[src/rtl/pisr2_pkg.sv]
// Shared types and helpers for the pisr2 parallel-in/serial-out transmitter.
package pisr2_pkg;

  typedef enum logic [1:0] {
    ST_IDLE  = 2'd0,
    ST_SHIFT = 2'd1,
    ST_GAP   = 2'd2
  } state_t;

  localparam int PAR_NONE = 0;
  localparam int PAR_EVEN = 1;
  localparam int PAR_ODD  = 2;

  // Number of serial beats in one frame: data bits plus an optional parity bit.
  function automatic int frame_len(input int width, input int parity);
    return width + ((parity != PAR_NONE) ? 1 : 0);
  endfunction

endpackage

[src/rtl/pisr2_shreg.sv]
// WIDTH+1-bit loadable shift register; the parity bit sits next to the last data bit
// so it falls out of the serial end right after the data.
module pisr2_shreg #(
  parameter int WIDTH     = 8,
  parameter bit MSB_FIRST = 1'b1
) (
  input  logic             clk,
  input  logic             clr,
  input  logic             load,
  input  logic             shift,
  input  logic [WIDTH-1:0] din,
  input  logic             par,
  output logic             bit_out
);

  logic [WIDTH:0] sr;

  always_ff @(posedge clk or posedge clr) begin
    if (clr) begin
      sr <= '0;
    end else if (load) begin
      sr <= MSB_FIRST ? {din, par} : {par, din};
    end else if (shift) begin
      sr <= MSB_FIRST ? {sr[WIDTH-1:0], 1'b0} : {1'b0, sr[WIDTH:1]};
    end
  end

  assign bit_out = MSB_FIRST ? sr[WIDTH] : sr[0];

endmodule

[src/rtl/pisr2.sv]
// Parallel-in/serial-out transmitter: accepts a word, emits it one bit per accepted
// beat with optional parity, then idles for GAP cycles before taking the next word.
module pisr2
  import pisr2_pkg::*;
#(
  parameter int WIDTH     = 8,
  parameter int MSB_FIRST = 1,
  parameter int PARITY    = 0,
  parameter int GAP       = 1
) (
  input  logic             clk,
  input  logic             clr,
  input  logic [WIDTH-1:0] pin,
  input  logic             pin_valid,
  output logic             pin_ready,
  output logic             sout,
  output logic             sout_valid,
  input  logic             sout_ready,
  output logic             sout_last,
  output logic             busy
);

  localparam int N  = frame_len(WIDTH, PARITY);
  localparam int CW = $clog2(WIDTH + 2);

  state_t          state, state_nx;
  logic [CW-1:0]   cnt;
  logic [3:0]      gcnt;
  logic            rdy_q;
  logic            cap, beat, par_bit, sh_out;

  // Handshakes: a transfer happens on a cycle where valid and ready are both high at
  // the rising edge; valid holds its data until then, and ready never depends on valid.
  assign cap  = (state == ST_IDLE) & pin_valid & rdy_q;
  assign beat = (state == ST_SHIFT) & sout_ready;

  always_comb begin
    par_bit = 1'b0;
    if (PARITY == PAR_EVEN) par_bit = ^pin;
    else if (PARITY == PAR_ODD) par_bit = ~^pin;
  end

  always_comb begin
    state_nx = state;
    case (state)
      ST_IDLE:  if (cap) state_nx = ST_SHIFT;
      ST_SHIFT: if (beat && cnt == CW'(1)) state_nx = (GAP != 0) ? ST_GAP : ST_IDLE;
      ST_GAP:   if (gcnt <= 4'd1) state_nx = ST_IDLE;
      default:  state_nx = ST_IDLE;
    endcase
  end

  always_ff @(posedge clk or posedge clr) begin
    if (clr) begin
      state <= ST_IDLE;
      rdy_q <= 1'b0;
      cnt   <= '0;
      gcnt  <= '0;
    end else begin
      state <= state_nx;
      rdy_q <= (state_nx == ST_IDLE);
      if (cap) cnt <= CW'(N);
      else if (beat) cnt <= cnt - 1'b1;
      if (beat && cnt == CW'(1)) gcnt <= 4'(GAP);
      else if (state == ST_GAP) gcnt <= gcnt - 4'd1;
    end
  end

  pisr2_shreg #(
    .WIDTH    (WIDTH),
    .MSB_FIRST(MSB_FIRST != 0)
  ) u_shreg (
    .clk    (clk),
    .clr    (clr),
    .load   (cap),
    .shift  (beat),
    .din    (pin),
    .par    (par_bit),
    .bit_out(sh_out)
  );

  // Outputs decode registered state only, so a reset drops them immediately.
  assign pin_ready  = rdy_q;
  assign sout_valid = (state == ST_SHIFT);
  assign sout       = sout_valid & sh_out;
  assign sout_last  = sout_valid & (cnt == CW'(1));
  assign busy       = (state != ST_IDLE);

endmodule

[config.mk]
export PLATFORM = ihp-sg13g2
export DESIGN_NAME = pisr2
export DESIGN_NICKNAME = d
export VERILOG_FILES = /design/src/rtl/pisr2_pkg.sv /design/src/rtl/pisr2_shreg.sv /design/src/rtl/pisr2.sv
export SDC_FILE = /design/constraint.sdc
export NUM_CORES = 1
export LEC_CHECK = 0
export ABC_AREA = 1
export BUFFER_PORTS_ARGS = -buffer_cell sg13g2_buf_2
export CORE_AREA = 20 20 83 86
export DETAILED_ROUTE_END_ITERATION = 10
export DIE_AREA = 0 0 103 106
export GPL_ROUTABILITY_DRIVEN = 0
export HOLD_SLACK_MARGIN = 0.08
export MAX_ROUTING_LAYER = Metal4
export PLACE_DENSITY = 0.67
export SYNTH_ARGS = -nofsm -noshare
export SYNTH_HDL_FRONTEND = slang
export SYNTH_SLANG_ARGS = --single-unit
[constraint.sdc]
create_clock -name clk -period 1.7 [get_ports clk]
set_clock_uncertainty 0.05 [all_clocks]
set_input_delay 0.255 -clock clk [delete_from_list [all_inputs] [get_ports clk]]
set_output_delay 0.255 -clock clk [all_outputs]
set_load 0.02 [all_outputs]
[ihp-sg13g2_excerpts/config.mk]
# Some lines of ihp-sg13g2/config.mk
# A value set with ?= is a default, which the design's own settings replace.
export DONT_USE_CELLS += \
sg13g2_lgcp_1 \
sg13g2_sighold \
sg13g2_slgcp_1 \
sg13g2_dfrbp_2
export IO_PLACER_V ?= Metal2
export IO_PLACER_H ?= Metal3
export CORE_MARGIN ?= 17.5
export PLACE_DENSITY ?= 0.65
export MIN_ROUTING_LAYER    ?= Metal2
export MAX_ROUTING_LAYER    ?= Metal5
[ihp-sg13g2_excerpts/tech.lef]
# Some lines of ihp-sg13g2/lef/sg13g2_tech.lef
LAYER Metal2
  TYPE ROUTING ;
  DIRECTION VERTICAL ;
  PITCH 0.48 ;
  WIDTH 0.20 ;
END Metal2
LAYER Metal3
  TYPE ROUTING ;
  DIRECTION HORIZONTAL ;
  PITCH 0.42 ;
  WIDTH 0.20 ;
END Metal3
LAYER Metal4
  TYPE ROUTING ;
  DIRECTION VERTICAL ;
  PITCH 0.48 ;
  WIDTH 0.20 ;
END Metal4
LAYER Metal5
  TYPE ROUTING ;
  DIRECTION HORIZONTAL ;
  PITCH 0.42 ;
  WIDTH 0.20 ;
END Metal5
# Some lines of ihp-sg13g2/lef/sg13g2_stdcell.lef
SITE CoreSite
  CLASS CORE ;
  SIZE 0.48 BY 3.78 ;
END CoreSite
[ihp-sg13g2_excerpts/setRC.tcl]
# Some lines of ihp-sg13g2/setRC.tcl
# Resistance in kohm and capacitance in pF, per um of wire. Final timing uses extracted values instead.
set_layer_rc -layer Metal2 -resistance 2.53519E-03 -capacitance 1.69121E-04
set_layer_rc -layer Metal3 -resistance 1.54329E-03 -capacitance 1.82832E-04
set_layer_rc -layer Metal4 -resistance 6.31424E-04 -capacitance 1.66454E-04
set_layer_rc -layer Metal5 -resistance 6.84051E-04 -capacitance 8.57431E-05
set_wire_rc -signal -resistance 2.07259E-03 -capacitance 1.73072E-04
set_wire_rc -clock -resistance 2.48603E-03 -capacitance 1.44812E-04
[ihp-sg13g2_excerpts/cells.lib]
/* Parts of the Liberty data used for synthesis and timing (excerpt, values as in the source).
   Cells: for some kinds of gate, the type with the most total area after synthesis of run 1. It
   also covers part of the worst setup path after synthesis of run 1. Some of that path's arcs have
   their delay table, in full. Other cells, attributes and tables are omitted. */
/* ihp-sg13g2/lib/sg13g2_stdcell_typ_1p20V_25C.lib */
library (sg13g2_stdcell_typ_1p20V_25C) {
  delay_model : table_lookup;
  capacitive_load_unit (1,pf);
  leakage_power_unit : "1pW";
  time_unit : "1ns";
  voltage_unit : "1V";
  nom_temperature : 25;
  nom_voltage : 1.2;
  operating_conditions (sg13g2_stdcell_typ_1p20V_25C) {
    process : 1;
    temperature : 25;
    voltage : 1.2;
  }
  lu_table_template (TIMING_DELAY_7x7ds1) {
    variable_1 : input_net_transition;
    variable_2 : total_output_net_capacitance;
  }
  cell (sg13g2_a22oi_1) {
    area : 10.8486;
    cell_leakage_power : 138.865;
    pin (Y) {
      direction : "output";
      function : "!((A1*A2)+(B1*B2))";
      max_capacitance : 0.3;
    }
    pin (A1) {
      direction : "input";
      capacitance : 0.00310361;
      rise_capacitance : 0.00308057;
      fall_capacitance : 0.00312665;
    }
    pin (A2) {
      direction : "input";
      capacitance : 0.00309569;
      rise_capacitance : 0.00314706;
      fall_capacitance : 0.00304433;
    }
    pin (B1) {
      direction : "input";
      capacitance : 0.00303787;
      rise_capacitance : 0.00317505;
      fall_capacitance : 0.0029007;
    }
    pin (B2) {
      direction : "input";
      capacitance : 0.00301539;
      rise_capacitance : 0.00307879;
      fall_capacitance : 0.002952;
    }
  }
  cell (sg13g2_dfrbpq_1) {
    area : 48.9888;
    cell_leakage_power : 510.516;
    pin (Q) {
      direction : "output";
      function : "IQ";
      max_capacitance : 0.3;
      timing () {
        related_pin : "CLK";
        timing_sense : non_unate;
        timing_type : rising_edge;
        cell_rise (TIMING_DELAY_7x7ds1) {
          index_1 ("0.0186, 0.0966, 0.174, 0.3294, 0.6408, 1.263, 2.5074");
          index_2 ("0.001, 0.0234, 0.039, 0.0648, 0.108, 0.18, 0.3");
          values ( \
            "0.156312, 0.221556, 0.264872, 0.336742, 0.456284, 0.655461, 0.98727", \
            "0.193883, 0.259702, 0.303134, 0.374646, 0.494267, 0.693571, 1.02603", \
            "0.219552, 0.28525, 0.328671, 0.400172, 0.519756, 0.718981, 1.05283", \
            "0.258003, 0.323679, 0.367198, 0.438686, 0.558207, 0.75734, 1.0894", \
            "0.313349, 0.378983, 0.422406, 0.494019, 0.613563, 0.812697, 1.14462", \
            "0.389671, 0.455303, 0.498808, 0.570266, 0.689911, 0.889149, 1.22102", \
            "0.492522, 0.55849, 0.601935, 0.673454, 0.793027, 0.992345, 1.32417" \
          );
        }
      }
    }
    pin (CLK) {
      direction : "input";
      capacitance : 0.00276968;
      rise_capacitance : 0.00296935;
      fall_capacitance : 0.00253673;
    }
    pin (D) {
      direction : "input";
      capacitance : 0.00141962;
      rise_capacitance : 0.00140953;
      fall_capacitance : 0.00142972;
    }
    pin (RESET_B) {
      direction : "input";
      capacitance : 0.00508666;
      rise_capacitance : 0.00509659;
      fall_capacitance : 0.00507838;
    }
    ff (IQ,IQN) {
      clear : "RESET_B'";
      clocked_on : "CLK";
      next_state : "D";
    }
  }
  cell (sg13g2_inv_1) {
    area : 5.4432;
    cell_leakage_power : 63.0032;
    pin (Y) {
      direction : "output";
      function : "!(A)";
      max_capacitance : 0.3;
    }
    pin (A) {
      direction : "input";
      capacitance : 0.00286745;
      rise_capacitance : 0.0029192;
      fall_capacitance : 0.00281571;
    }
  }
  cell (sg13g2_nand2_1) {
    area : 7.2576;
    cell_leakage_power : 81.2456;
    pin (Y) {
      direction : "output";
      function : "!(A*B)";
      max_capacitance : 0.3;
    }
    pin (A) {
      direction : "input";
      capacitance : 0.00288593;
      rise_capacitance : 0.00292764;
      fall_capacitance : 0.00284422;
    }
    pin (B) {
      direction : "input";
      capacitance : 0.00297812;
      rise_capacitance : 0.00309603;
      fall_capacitance : 0.0028602;
    }
  }
  cell (sg13g2_nor2_1) {
    area : 7.2576;
    pin (Y) {
      direction : "output";
      function : "!(A+B)";
      max_capacitance : 0.3;
      timing () {
        related_pin : "B";
        timing_sense : negative_unate;
        timing_type : combinational;
        cell_rise (TIMING_DELAY_7x7ds1) {
          index_1 ("0.0186, 0.0966, 0.174, 0.3294, 0.6408, 1.263, 2.5074");
          index_2 ("0.001, 0.0234, 0.039, 0.0648, 0.108, 0.18, 0.3");
          values ( \
            "0.0354437, 0.167884, 0.257977, 0.406183, 0.654438, 1.06774, 1.75696", \
            "0.0583183, 0.203188, 0.293381, 0.442158, 0.690831, 1.10461, 1.79402", \
            "0.0706742, 0.236449, 0.327929, 0.476635, 0.725244, 1.14, 1.82824", \
            "0.0875366, 0.294866, 0.395804, 0.54924, 0.798443, 1.21217, 1.90141", \
            "0.110238, 0.382659, 0.507416, 0.682432, 0.944948, 1.36212, 2.05097", \
            "0.139966, 0.503209, 0.664244, 0.885028, 1.19355, 1.64636, 2.34522", \
            "0.178398, 0.659607, 0.878351, 1.16965, 1.5666, 2.11326, 2.89652" \
          );
        }
      }
    }
    pin (A) {
      direction : "input";
      capacitance : 0.00304068;
      rise_capacitance : 0.00301218;
      fall_capacitance : 0.00306918;
    }
    pin (B) {
      direction : "input";
      capacitance : 0.00291906;
      rise_capacitance : 0.00299277;
      fall_capacitance : 0.00284534;
    }
  }
}
# [The excerpt's cells in the synthesized netlist of run 1]
[synth_cell_usage] cell="dfrbpq_1" count=19 total_area_um2=930.8
[synth_cell_usage] cell="nand2_1" count=20 total_area_um2=145.2
[synth_cell_usage] cell="a22oi_1" count=7 total_area_um2=75.9
[synth_cell_usage] cell="inv_1" count=13 total_area_um2=70.8
[synth_cell_usage] cell="nor2_1" count=9 total_area_um2=65.3
[synth_cell_usage] cell="other types (16)" count=42 total_area_um2=451.8
[synth_cell_usage] cell="all cells" count=110 total_area_um2=1739.7

# [Cell delays on the worst setup path before layout of run 1]
# OpenSTA, ideal clock, no wires.
[synth_path_start] path_type="reg2out" launch_clk_at_ns=0.0000
[synth_arcs] cell="dfrbpq_1" pins="CLK to Q" edges="rise to rise" input_transition_ns=0.0000 fanout=4 load_pF=0.0121 arc_delay_ns=0.1797 out_arrival_ns=0.1797
[synth_arcs] cell="inv_1" pins="A to Y" edges="rise to fall" input_transition_ns=0.0598 fanout=2 load_pF=0.0083 arc_delay_ns=0.0519 out_arrival_ns=0.2316
[synth_arcs] cell="nor2_1" pins="B to Y" edges="fall to rise" input_transition_ns=0.0392 fanout=1 load_pF=0.0029 arc_delay_ns=0.0532 out_arrival_ns=0.2847
[synth_arcs] cell="nand2_1" pins="A to Y" edges="rise to fall" input_transition_ns=0.0469 fanout=2 load_pF=0.0057 arc_delay_ns=0.0595 out_arrival_ns=0.3443
[synth_arcs] cell="nor2_1" pins="B to Y" edges="fall to rise" input_transition_ns=0.0496 fanout=1 load_pF=0.0200 arc_delay_ns=0.1611 out_arrival_ns=0.5053
[synth_capture] arrival_time_ns=0.5053 required_ns=1.3950 setup_slack_ns=0.8897

==> results of run 1 <==
## through the flow
| step | instance area, um^2 | util [%] | worst slack [ns] |
|---|---|---|---|
| 6_report | 1918 | 50.82 | 0.6006 |
| 5_1_grt | 1918 | 50.82 | 0.5073 |
| 4_1_cts | 1918 | 50.82 | 0.5932 |
| 3_5_place_dp | 1867 | 49.47 | 0.6433 |
| 3_3_place_gp | 1867 | 49.47 | 0.6791 |
| 2_1_floorplan | 1740 | - | 0.8797 |
## layout make-up
class                      count  area [um^2]
multi-input combinational     73        658.6
clock buffer                   5        45.36
fill                         232         1856
inverter                      14        88.91
sequential                    19        930.8
clock inverter                 1        5.443
timing repair buffer          22        188.7
## state kept, by name (all words and copies together), names as in the netlist
signal      count
pin_ready       1
state           2
cnt             4
gcnt            4
u_shreg.sr      8
## routing by layer
| metal | routed length (um) | vias up | part of all wire, % | global-route usage, % |
|---|---|---|---|---|
| Metal5 | 0 | - | 0 | - |
| Metal4 | 43 | 0 | 1.5 | 0 |
| Metal2 | 1459 | 331 | 51 | 9.839 |
| Metal1 | - | 417 | - | - |
| Metal3 | 1346 | 16 | 47 | 6.781 |
## synthesized netlist by cell type
cell,count,area [um^2]
sg13g2_nand2b_2,1,14.52
sg13g2_buf_4,2,29.03
sg13g2_o21ai_1,3,27.22
sg13g2_a21oi_2,1,14.52
sg13g2_nand3_1,14,127.0
sg13g2_buf_8,1,23.59
sg13g2_a22oi_1,7,75.94
sg13g2_a21oi_1,3,27.22
sg13g2_nor2b_2,2,25.40
sg13g2_nor2_1,9,65.32
sg13g2_nor3_1,1,9.072
sg13g2_nand2_2,7,76.20
sg13g2_inv_1,13,70.76
sg13g2_nand2b_1,1,9.072
sg13g2_buf_2,1,9.072
sg13g2_nand4_1,1,10.89
sg13g2_nand2_1,20,145.2
sg13g2_dfrbpq_1,19,930.8
sg13g2_inv_8,1,18.14
sg13g2_nor2b_1,1,9.072
sg13g2_nor2_2,2,21.77
## report_power, final
group          internal (mW)  switching, mW
clock                 0.0603         0.0974
combinational          0.181          0.252
sequential             0.873         0.0846
## placed cells by master (no fill, tap or decap), types with 3 or more instances in the layout
cell type and count:
sg13g2_buf_2 21, sg13g2_nor2_1 9, sg13g2_a22oi_1 7, sg13g2_nand2_1 20, sg13g2_nand2_2 7, sg13g2_a21oi_1 3
sg13g2_nand3_1 14, sg13g2_o21ai_1 3, sg13g2_inv_1 14, sg13g2_buf_1 6, sg13g2_dfrbpq_1 19
## worst max-delay path: cells and delay by family (launching register included)
family / cells / cell delay, ns
flip-flops: 1 / 0.22
AND/OR/NAND/NOR: 3 / 0.20
buffers and inverters: 2 / 0.18
## worst max path at each step
stage / startpoint / to / slack (ns) / cells after the start
after floorplan: clr / cnt[0]$_DFFE_PP0P_ / 0.88 / 1
after global placement: pin_valid / u_shreg.sr[2]$_DFFE_PP0P_ / 0.68 / 7
after detailed placement: pin_valid / u_shreg.sr[1]$_DFFE_PP0P_ / 0.64 / 6
after CTS: cnt[0]$_DFFE_PP0P_ / sout_last / 0.59 / 5
after global routing: cnt[0]$_DFFE_PP0P_ / sout_last / 0.51 / 5
final: cnt[0]$_DFFE_PP0P_ / sout_last / 0.60 / 5
## logic make-up (layout without fill, tap and decap cells)
family,count (synthesis),in the layout,share of synthesized area (%)
AOI/OAI and AO/OA,14,14,8.328
DFF,19,19,53.50
and+or+nand+nor,59,59,29.51
buffers and inverters,18,42,8.656
==> summary.md, run 1 <==
| Metric | Value |
|---|---|
| Vias per Instance | `~5.7` |
| Start point of the worst hold path | `pin[0]` |
| Largest net degree at the start of global routing | `9` |
| Height of the die | `106 um` |
| End of the worst register-to-register path | `u_shreg.sr[4]$_DFFE_PP0P_` |
| Antenna violations before repair | `0` |
| Initial cell density of the core | `between 40% and 50%` |
| CTS Sinks | `19` |
| Site row count | `16` |
| Wire length of the first global-routing pass | `around 4700 um` |
| Worst-path clk slew | `0.06 ns` |
| Most frequent cell on the critical path | `sg13g2_nor2_1` |
| Number of clock buffers inserted by TritonCTS | `5` |
| DPL Wire Length | `roughly 2200 um` |
| Clock tree buffer depth | `2` |
| Static leakage | `122.7 nW` |
| Via count of the first global-routing pass | `about 820` |
| Inserted Diodes | `0` |
| Global route total overflow | `0` |
| Synth Warn # | `1` |
| Sink of the worst hold path | `u_shreg.sr[1]$_DFFE_PP0P_` |
| Number of nets produced by synthesis | `approximately 120` |
| Final-layout setup total negative slack | `0 ns` |
| Clock tree from TritonCTS | `built` |
| Hold Slack | `around 0.19 ns` |
| Worst Reg2Reg Path Length in Cells | `5` |
| Port Buffer Count | `16` |
| Hold Path Class | `input port to flop` |
| Slack of the worst reg-to-reg path | `approximately 0.7 ns` |
| First-pass DRT Iterations | `5` |
| Number of hold-slack violations in the final timing report | `0` |
| Fin. max-slew vios | `0` |
| CP max stage cell | `sg13g2_dfrbpq_1` |
| Hold buffer count at CTS | `0` |
| Post-detailed-route count of antenna-violating nets | `0` |
| Arrival time reported for the critical path endpoint | `just under 0.8 ns` |
| Total power divided by cell area | `~800 mW/mm^2` |
| Final Non-Filler Cells | `around 130` |
| Die Width | `roughly 100 um` |
| Tightest slew margin relative to the limit | `a little over 90%` |
| Final Critical Period | `between 1 and 1.5 ns` |
| Max-cap check violation count | `0` |
| Startpoint kind of the worst setup timing path | `flop` |
| Number of max-fanout violations in the final report | `0` |
| Crit end category | `primary output` |
| CTS Root Buffer Type | `sg13g2_buf_2` |
| Longest individual stage delay on the worst path | `0.22 ns` |
| Number of tap cells added at floorplan | `0` |
| Number of nets in the layout | `around 150` |
| Total of cells resized after clock tree synthesis | `0` |
| Maximum vdd ir drop | `roughly 6000 uV` |
| Area of the die | `around 0.011 mm^2` |
| Count of unresolved DRC violations after routing | `0` |
| Number of library cell types mapped by synthesis | `21` |
| DR vias | `around 760` |
| Post-Synthesis Cells | `110` |
| Aggregate global-route resource usage | `around 5.7%` |
| Top fanout value on the critical path | `4` |
| Std-Cell Core Area | `between 0.003 and 0.004 mm^2` |
| Worst Hold Path Cells | `3` |
| Start-to-end type of the worst setup path | `flop to primary output` |
| Deepest level of the CTS H-tree | `2` |
| Yosys reg bits | `19` |
| Sequential element share of the synthesized area | `a little over half` |
| Cell-by-cell listing of the critical path | `inv_1, nor2_1, nand2_1, nor2_1, buf_2` |
| Post-route clock period utilization | `between 60% and 70%` |
| Outcome | `finished clean` |
| Overall Power | `around 1.5 mW` |
| Post-CTS setup repair buffer count | `0` |
| Worst r2r src | `state[0]$_DFF_PP0_` |
| Insertion delay to the later sink of the worst-skew pair | `0.19 ns` |
| Fraction of final layout cells sized beyond drive strength 1 | `26.12%` |
| Number of DRC markers in iteration 0 | `39` |
| Synthesized area per cell | `around 16 um^2` |
| Data required time at the worst endpoint | `~1.4 ns` |
| Fmax | `~910 MHz` |
| I/O Pins | `17` |
| Post-placement cell count | `128` |
| WL per Instance | `approximately 21 um` |
| P&R area growth vs syn | `10.22%` |
| Post-synth design cell area | `0.001740 mm^2` |
| Unrepaired setup endpoints after global routing | `no` |
| Final wirelength | `around 2800 um` |
| Finish-stage setup viols | `0` |
| Worst slew pin tran | `about 0.20 ns` |
Note: power is estimated with default switching activity, not from simulation.
==> run 2, diff against run 1 <==
--- a/config.mk
+++ b/config.mk
@@ -5,7 +5,7 @@
 export SDC_FILE = /design/constraint.sdc
 export NUM_CORES = 1
 export LEC_CHECK = 0
-export ABC_AREA = 1
+export ABC_AREA = 0
 export BUFFER_PORTS_ARGS = -buffer_cell sg13g2_buf_2
 export CORE_AREA = 20 20 83 86
 export DETAILED_ROUTE_END_ITERATION = 10
@@ -13,7 +13,7 @@
 export GPL_ROUTABILITY_DRIVEN = 0
 export HOLD_SLACK_MARGIN = 0.08
 export MAX_ROUTING_LAYER = Metal4
-export PLACE_DENSITY = 0.67
+export PLACE_DENSITY = 0.74
 export SYNTH_ARGS = -nofsm -noshare
 export SYNTH_HDL_FRONTEND = slang
 export SYNTH_SLANG_ARGS = --single-unit
==> constraint.sdc (replaced) <==
create_clock -name clk -period 0.9 [get_ports clk]
set_clock_uncertainty 0.05 [all_clocks]
set_input_delay 0.135 -clock clk [delete_from_list [all_inputs] [get_ports clk]]
set_output_delay 0.135 -clock clk [all_outputs]
set_load 0.02 [all_outputs]
==> run 2 against run 1 <==
Net effect: the flow now finishes with violations (negative setup slack); synthesized cell count grew 1.8%; largest cell class unchanged; setup slack worse by 0.74 ns; worst hold slack lost 0.080 ns; sequential power is 86% higher.
==> summary.md, run 2 <==
| Metric | Value |
|---|---|
| Most frequent cell on the critical path | `sg13g2_buf_8` |
| Synth Warn # | `1 (unchanged)` |
| Number of DRC markers in iteration 0 | `48 (+23%)` |
| Fin. max-slew vios | `0 (unchanged)` |
| Max-cap check violation count | `0 (unchanged)` |
| DR vias | `962 (+26%)` |
| Share of the synthesized area in the top cell type | `48.95% (-4.6 points)` |
| Number of library cell types mapped by synthesis | `28 (+33%)` |
| Biggest register | `u_shreg.sr` |
| Metal4 layer usage reported by global route | `0.09195% (+0.092 points)` |
| Static leakage | `100.3 nW (-18%)` |
| Number of clock buffers inserted by TritonCTS | `5 (unchanged)` |
| Sequential element share of the synthesized area | `48.95% (-4.6 points)` |
| Final wirelength | `3773 um (+32%)` |
| Number of nets in the layout | `174 (+18%)` |
| Outcome | `complete, but fails checks` |
| Fraction of Metal2 tracks used by global routing | `13.66% (+3.8 points)` |
| Arrival time reported for the critical path endpoint | `1.08 ns (+0.29 ns)` |
| Crit end category | `flop` |
| Fmax | `between 900 and 1000 MHz` |
| Top cells by count, synth | `sg13g2_dfrbpq_1 (19), sg13g2_inv_1 (13), sg13g2_nor2_1 (12)` |
| Worst path top cell family by delay | `buffers and inverters` |
| Clock tree from TritonCTS | `built` |
| Site row count | `16 (unchanged)` |
| Number of nets produced by synthesis | `124 (+1.6%)` |
| Antenna violations before repair | `0 (unchanged)` |
| Post-synth design cell area | `0.001901 mm^2 (+9.3%)` |
| Vias per Instance | `5.975 (+4.8%)` |
| Most common cell after layout, fill and taps aside | `sg13g2_buf_2` |
| Cell-by-cell listing of the critical path | `buf_8, nor2b_2, buf_2, buf_8, buf_1, a221oi_1, or3_1` |
| Deepest level of the CTS H-tree | `2 (unchanged)` |
| Area of the die | `0.01092 mm^2 (unchanged)` |
| Core utilization of the finished layout | `66.06% (+15 points)` |
| Post-placement worst setup slack | `-0.06306 ns (-0.7064 ns)` |
| I/O Pins | `17 (unchanged)` |
| Post-route worst setup slack | `-0.1418 ns (-0.7424 ns)` |
| Worst-path clk slew | `0.06 ns (about the same)` |
| Most common cell in the netlist | `sg13g2_dfrbpq_1` |
| WP buf/inv | `4 (+2)` |
| Top fanout value on the critical path | `4 (unchanged)` |
| First-pass DRT Iterations | `4 (-1)` |
| Main synth FF type | `sg13g2_dfrbpq_1` |
| DPL Wire Length | `2566 um (+15%)` |
| Post-Synthesis Cells | `112 (+1.8%)` |
| Global route total overflow | `0 (unchanged)` |
| WL Metal2 | `2103 um (+44%)` |
| Post-detailed-route count of antenna-violating nets | `0 (unchanged)` |
| CP max stage cell | `sg13g2_dfrbpq_2` |
| Total power divided by cell area | `1430 mW/mm^2 (+77%)` |
| Yosys reg bits | `19 (unchanged)` |
| Wire length of the first global-routing pass | `6134 um (+30%)` |
| Number of max-fanout violations in the final report | `0 (unchanged)` |
| Tightest slew margin relative to the limit | `92.77% (+0.68 points)` |
| Synthesized area per cell | `16.98 um^2 (+7.3%)` |
| CTS Root Buffer Type | `sg13g2_buf_2` |
| Unrepaired setup endpoints after global routing | `yes` |
| Largest registers in the final layout | `u_shreg.sr (8), cnt (4), gcnt (4)` |
| Metal4 WL post-DR | `66 um (+53%)` |
| Final Non-Filler Cells | `161 (+20%)` |
| Insertion delay to the later sink of the worst-skew pair | `0.20 ns (about the same)` |
| Hold Path Class | `input port to flop` |
| Most area-consuming cells after synthesis | `sg13g2_dfrbpq_1 (49%), sg13g2_a221oi_1 (5.3%), sg13g2_and3_1 (5.3%)` |
| WL per Instance | `23.43 um (+10%)` |
| Height of the die | `106 um (unchanged)` |
| Number of hold-slack violations in the final timing report | `0 (unchanged)` |
| Metal3 WL | `1603 um (+19%)` |
| Via count of the first global-routing pass | `1006 (+23%)` |
| CTS Sinks | `19 (unchanged)` |
| Initial cell density of the core | `50.38% (+4.3 points)` |
| Final Critical Period | `approximately 1.0 ns` |
| Aggregate global-route resource usage | `7.404% (+1.7 points)` |
| Most frequent cells in the layout | `sg13g2_buf_2 (26), sg13g2_buf_1 (19), sg13g2_inv_1 (14), sg13g2_dfrbpq_1 (13), sg13g2_nor2_1 (11)` |
| Count of unresolved DRC violations after routing | `0 (unchanged)` |
| Top cell type by total area after synthesis | `sg13g2_dfrbpq_1` |
| Inserted Diodes | `0 (unchanged)` |
| Flip-flop count of the largest register after layout | `8 (unchanged)` |
| Number of tap cells added at floorplan | `0 (unchanged)` |
| Die Width | `103 um (unchanged)` |
| Start-to-end type of the worst setup path | `flop to flop` |
| P&R area growth vs syn | `31.11%` |
| Global-route Metal3 utilization | `8.163% (+1.4 points)` |
| Maximum vdd ir drop | `18470 uV (+210%)` |
| Finish-stage setup viols | `22 (+22)` |
| Fraction of final layout cells sized beyond drive strength 1 | `31.68% (+5.6 points)` |
| Clock tree buffer depth | `2 (unchanged)` |
| Port Buffer Count | `16 (unchanged)` |
| Startpoint kind of the worst setup timing path | `flop` |
| Longest individual stage delay on the worst path | `0.20 ns (-0.02 ns)` |
| Final-layout setup total negative slack | `-2.008 ns (-2.008 ns)` |
| Violations in the final reports | `negative setup slack` |
| Largest net degree at the start of global routing | `9 (unchanged)` |
| Worst slew pin tran | `0.1813 ns (-0.01693 ns)` |
| Overall Power | `3.564 mW (+130%)` |
| Busiest metal layer after global routing | `Metal2` |
| Post-route clock period utilization | `115.8%` |
| Post-placement cell count | `142 (+11%)` |
| Data required time at the worst endpoint | `0.94 ns (-0.45 ns)` |
| Count of filler cells inserted in the layout | `177 (-24%)` |
| Std-Cell Core Area | `0.003774 mm^2 (unchanged)` |
[run 2: changes by cell type after synthesis, moves of 3 or more]
cell	change
sg13g2_nand2_1	-19
sg13g2_nand3_1	-14
sg13g2_and3_1	+8
sg13g2_a221oi_1	+7
sg13g2_nand2_2	-7
sg13g2_or3_1	+7
sg13g2_a22oi_1	-6
sg13g2_a21o_1	+4
sg13g2_and2_1	+3
sg13g2_nor2_1	+3
[run 2: stage by stage]
step           hold WS, ns  area [um^2]
6_report            0.1139         2493
5_1_grt            0.09697         2493
4_1_cts             0.1066         2444
3_5_place_dp        0.2542         2192
3_3_place_gp        0.2490         2192
2_1_floorplan       0.2412         1918
[run 2: cells by family (layout without fill, tap and decap cells)]
| logic type | after synthesis | count (layout) | share of synthesized area (%) |
|---|---|---|---|
| muxes | 2 | 2 | 1.908 |
| xor gates and xnor gates | 1 | 1 | 0.7634 |
| buffers and inverters | 20 | 69 | 7.920 |
| DFF | 19 | 19 | 48.95 |
| AOI/OAI and AO/OA | 20 | 20 | 12.40 |
| and+or+nand+nor | 50 | 50 | 28.05 |
[run 2: what timing repair did]
item | in CTS | in global routing
gates resized for setup | 17 | 6
setup endpoints to repair | 23 | 23
hold buffers | 0 | 0
pin swaps | 11 | 3
setup buffers | 11 | 4
[run 2: worst paths after layout]
kind,from,endpoint,slack [ns],depth (start not counted)
max reg2reg,state[1]$_DFF_PP0_,u_shreg.sr[8]$_DFFE_PP0P_,-0.14,7
max in group asynchronous,clr,u_shreg.sr[7]$_DFFE_PP0P_,0.44,3
min reg2reg,u_shreg.sr[1]$_DFFE_PP0P_,u_shreg.sr[1]$_DFFE_PP0P_,0.27,1
min,pin[0],u_shreg.sr[1]$_DFFE_PP0P_,0.11,3
min in group asynchronous,clr,cnt[1]$_DFFE_PP0P_,0.23,2
max,state[1]$_DFF_PP0_,u_shreg.sr[8]$_DFFE_PP0P_,-0.14,7
[run 2: power breakdown]
part / internal [mW] / total, mW / switching (mW)
clock network: 0.114 / 0.296 / 0.183
registers: 1.63 / 1.78 / 0.149
logic: 0.826 / 1.49 / 0.666
[run 2: area by class of cell]
cell class / instances / area, um^2 / area share [%]
flip-flops and latches: 19 / 941.7 / 37.77
clock buffers: 5 / 45.36 / 1.820
multi-input cells: 73 / 852.8 / 34.21
clock inverters: 1 / 5.443 / 0.2183
inverters: 13 / 70.76 / 2.838
repair buffers: 50 / 577.0 / 23.14
[run 2: metal layers]
layer | share of wire, % | vias to the layer above
Metal4 | 1.7 | 0
Metal2 | 56 | 438
Metal5 | 0 | -
Metal3 | 42 | 22
Metal1 | - | 502
[run 2: worst reg2reg max path, stage by stage, from the launching register on]
cell and delay (ns):
sg13g2_dfrbpq_2 0.20, sg13g2_buf_8 0.07, sg13g2_nor2b_2 0.08, sg13g2_buf_2 0.11, sg13g2_buf_8 0.08, sg13g2_buf_1 0.08, sg13g2_a221oi_1 0.09, sg13g2_or3_1 0.15
==> run 3, diff against run 2 <==
--- a/config.mk
+++ b/config.mk
@@ -12,7 +12,6 @@
 export DIE_AREA = 0 0 103 106
 export GPL_ROUTABILITY_DRIVEN = 0
 export HOLD_SLACK_MARGIN = 0.08
-export MAX_ROUTING_LAYER = Metal4
 export PLACE_DENSITY = 0.74
 export SYNTH_ARGS = -nofsm -noshare
 export SYNTH_HDL_FRONTEND = slang
==> run 3 against run 2 <==
Net effect: the flow still finishes with violations (negative setup slack); clock power about the same; final cell count did not move; combinational power about the same; core utilization did not move; sequential share of layout area stayed put; critical path type unchanged; critical endpoint unchanged.
==> summary.md, run 3 (synthesized netlist as in run 2, its figures left out) <==
| Metric | Value |
|---|---|
| Post-detailed-route count of antenna-violating nets | `0 (unchanged)` |
| Total power divided by cell area | `1432 mW/mm^2 (+0.16%)` |
| Finish-stage setup viols | `22 (unchanged)` |
| Top fanout value on the critical path | `4 (unchanged)` |
| Static leakage | `100.3 nW (unchanged)` |
| Share of total power in combinational logic | `41.9% (about the same)` |
| Unrepaired setup endpoints after global routing | `yes` |
| Start-to-end type of the worst setup path | `flop to flop` |
| Clock tree buffer depth | `2 (unchanged)` |
| Area of the die | `0.01092 mm^2 (unchanged)` |
| Most frequent cell on the critical path | `sg13g2_buf_8` |
| Max-cap check violation count | `0 (unchanged)` |
| Data required time at the worst endpoint | `0.94 ns (about the same)` |
| CTS Sinks | `19 (unchanged)` |
| Crit end category | `flop` |
| Number of clock buffers inserted by TritonCTS | `5 (unchanged)` |
| Outcome | `complete, but fails checks` |
| Inserted Diodes | `0 (unchanged)` |
| Via count of the first global-routing pass | `1001 (-0.50%)` |
| DPL Wire Length | `2566 um (unchanged)` |
| Insertion delay to the later sink of the worst-skew pair | `0.20 ns (about the same)` |
| Metal3 WL | `1616 um (+0.81%)` |
| Switching part of the total power | `28.12% (+0.12 points)` |
| CP max stage cell | `sg13g2_dfrbpq_2` |
| Core utilization of the finished layout | `66.06% (unchanged)` |
| Post-route clock period utilization | `116.1% (+0.37 points)` |
| Number of max-fanout violations in the final report | `0 (unchanged)` |
| Aggregate global-route resource usage | `5.260% (-2.1 points)` |
| Post-route worst setup slack | `-0.1451 ns (-0.003308 ns)` |
| Vias per Instance | `5.944 (-0.52%)` |
| Hold buffer count at CTS | `0 (unchanged)` |
| Die Width | `103 um (unchanged)` |
| Most common cell after layout, fill and taps aside | `sg13g2_buf_2` |
| Metal4 WL post-DR | `93 um (+41%)` |
| First-pass DRT Iterations | `4 (unchanged)` |
| Hold Slack | `0.1143 ns (+0.0003780 ns)` |
| Biggest register | `u_shreg.sr` |
| Hold Path Class | `input port to flop` |
| Fin. max-slew vios | `0 (unchanged)` |
| Startpoint kind of the worst setup timing path | `flop` |
| Tightest slew margin relative to the limit | `92.75% (about the same)` |
| WL Metal2 | `2079 um (-1.1%)` |
| CTS Root Buffer Type | `sg13g2_buf_2` |
| Site row count | `16 (unchanged)` |
| P&R area growth vs syn | `31.11% (unchanged)` |
| DR vias | `957 (-0.52%)` |
| Number of hold-slack violations in the final timing report | `0 (unchanged)` |
| Cell-by-cell listing of the critical path | `buf_8, nor2b_2, buf_2, buf_8, buf_1, a221oi_1, or3_1` |
| Clock tree from TritonCTS | `built` |
| Sequential share of power | `49.8% (about the same)` |
| Final wirelength | `3790 um (+0.45%)` |
| Fmax | `956.9 MHz (-0.32%)` |
| Std-Cell Core Area | `0.003774 mm^2 (unchanged)` |
| Longest individual stage delay on the worst path | `0.20 ns (about the same)` |
| Number of tap cells added at floorplan | `0 (unchanged)` |
| Count of filler cells inserted in the layout | `177 (unchanged)` |
| Largest registers in the final layout | `u_shreg.sr (8), cnt (4), gcnt (4)` |
| Worst slew pin tran | `0.1817 ns (+0.0003679 ns)` |
| Most frequent cells in the layout | `sg13g2_buf_2 (26), sg13g2_buf_1 (19), sg13g2_inv_1 (14), sg13g2_dfrbpq_1 (13), sg13g2_nor2_1 (11)` |
| Arrival time reported for the critical path endpoint | `1.08 ns (about the same)` |
| Count of unresolved DRC violations after routing | `0 (unchanged)` |
| Final Critical Period | `1.045 ns (+0.003308 ns)` |
| Clock Power Share | `8.3% (about the same)` |
| Flip-flop count of the largest register after layout | `8 (unchanged)` |
| Reported net switching power | `1.004 mW (+0.57%)` |
| Deepest level of the CTS H-tree | `2 (unchanged)` |
| Initial cell density of the core | `50.38% (unchanged)` |
| Global route total overflow | `0 (unchanged)` |
| I/O Pins | `17 (unchanged)` |
| WL per Instance | `23.54 um (+0.45%)` |
| Post-placement cell count | `142 (unchanged)` |
| Violations in the final reports | `negative setup slack` |
| Antenna violations before repair | `0 (unchanged)` |
| Final Non-Filler Cells | `161 (unchanged)` |
| Wire length of the first global-routing pass | `6120 um (-0.23%)` |
| Largest net degree at the start of global routing | `9 (unchanged)` |
| Number of nets in the layout | `174 (unchanged)` |
| Number of DRC markers in iteration 0 | `82 (+71%)` |
| Internal power contribution | `2.566 mW (about the same)` |
| Maximum vdd ir drop | `18400 uV (-0.33%)` |
| Worst-path clk slew | `0.06 ns (about the same)` |
| Height of the die | `106 um (unchanged)` |
| Port Buffer Count | `16 (unchanged)` |
| Final-layout setup total negative slack | `-2.035 ns (-0.02702 ns)` |
| Fraction of final layout cells sized beyond drive strength 1 | `31.68% (unchanged)` |
## run 3: cell counts in the layout (fill, tap and decap cells not counted)
No cell type changed its count.
## run 3: critical path: cells and delay by family, from the launching register on
kind / cells / cell delay [ns]
compound gates: 1 / 0.09
buf+inv: 4 / 0.34
flops: 1 / 0.20
simple gates: 2 / 0.24
## run 3: per-layer routing
| layer | vias up | share of wire (%) | global-route usage, % |
|---|---|---|---|
| Metal1 | 503 | - | - |
| Metal5 | - | 0 | 0 |
| Metal4 | 0 | 2.5 | 0.09195 |
| Metal2 | 434 | 55 | 13.61 |
| Metal3 | 20 | 43 | 8.163 |
## run 3: path summary, 6_finish.rpt
| path | slack, ns | startpoint | cells past startpoint | end |
|---|---|---|---|---|
| max | -0.15 | state[1]$_DFF_PP0_ | 7 | u_shreg.sr[8]$_DFFE_PP0P_ |
| min | 0.11 | pin[0] | 3 | u_shreg.sr[1]$_DFFE_PP0P_ |
| max reg2reg | -0.15 | state[1]$_DFF_PP0_ | 7 | u_shreg.sr[8]$_DFFE_PP0P_ |
| min reg2reg | 0.27 | u_shreg.sr[1]$_DFFE_PP0P_ | 1 | u_shreg.sr[1]$_DFFE_PP0P_ |
| max in group asynchronous | 0.44 | clr | 3 | u_shreg.sr[7]$_DFFE_PP0P_ |
| min in group asynchronous | 0.23 | clr | 2 | cnt[1]$_DFFE_PP0P_ |
## run 3: final cells by class
type                            instances  area (um^2)  share of cell area, %
Sequential cell                        19        941.7                  37.77
Clock inverter                          1        5.443                 0.2183
Timing Repair Buffer                   50        577.0                  23.14
Inverter                               13        70.76                  2.838
Multi-Input combinational cell         73        852.8                  34.21
Clock buffer                            5        45.36                  1.820
## run 3: timing repair
item                       CTS  global route
setup endpoints to repair   23            23
resized for setup           17             6
setup buffers               11             4
pin swaps                   11             3
## run 3: per-stage QoR
stage / cell area, um^2 / worst slack, ns / power [mW]
floorplan: 1918 / -0.009356 / 2.487
global placement: 2192 / -0.03522 / 2.827
detailed placement: 2192 / -0.06306 / 2.863
CTS: 2444 / -0.1191 / 3.485
global route: 2493 / -0.1926 / 3.762
finish: 2493 / -0.1451 / 3.570
## run 3: power groups by stage
stage / Combinational (mW) / Sequential [mW] / Clock [mW]
floorplan: 0.727 / 1.76 / 0
global placement: 1.06 / 1.76 / 0
detailed placement: 1.09 / 1.77 / 0
CTS: 1.41 / 1.77 / 0.306
global route: 1.62 / 1.80 / 0.339
finish: 1.50 / 1.78 / 0.298
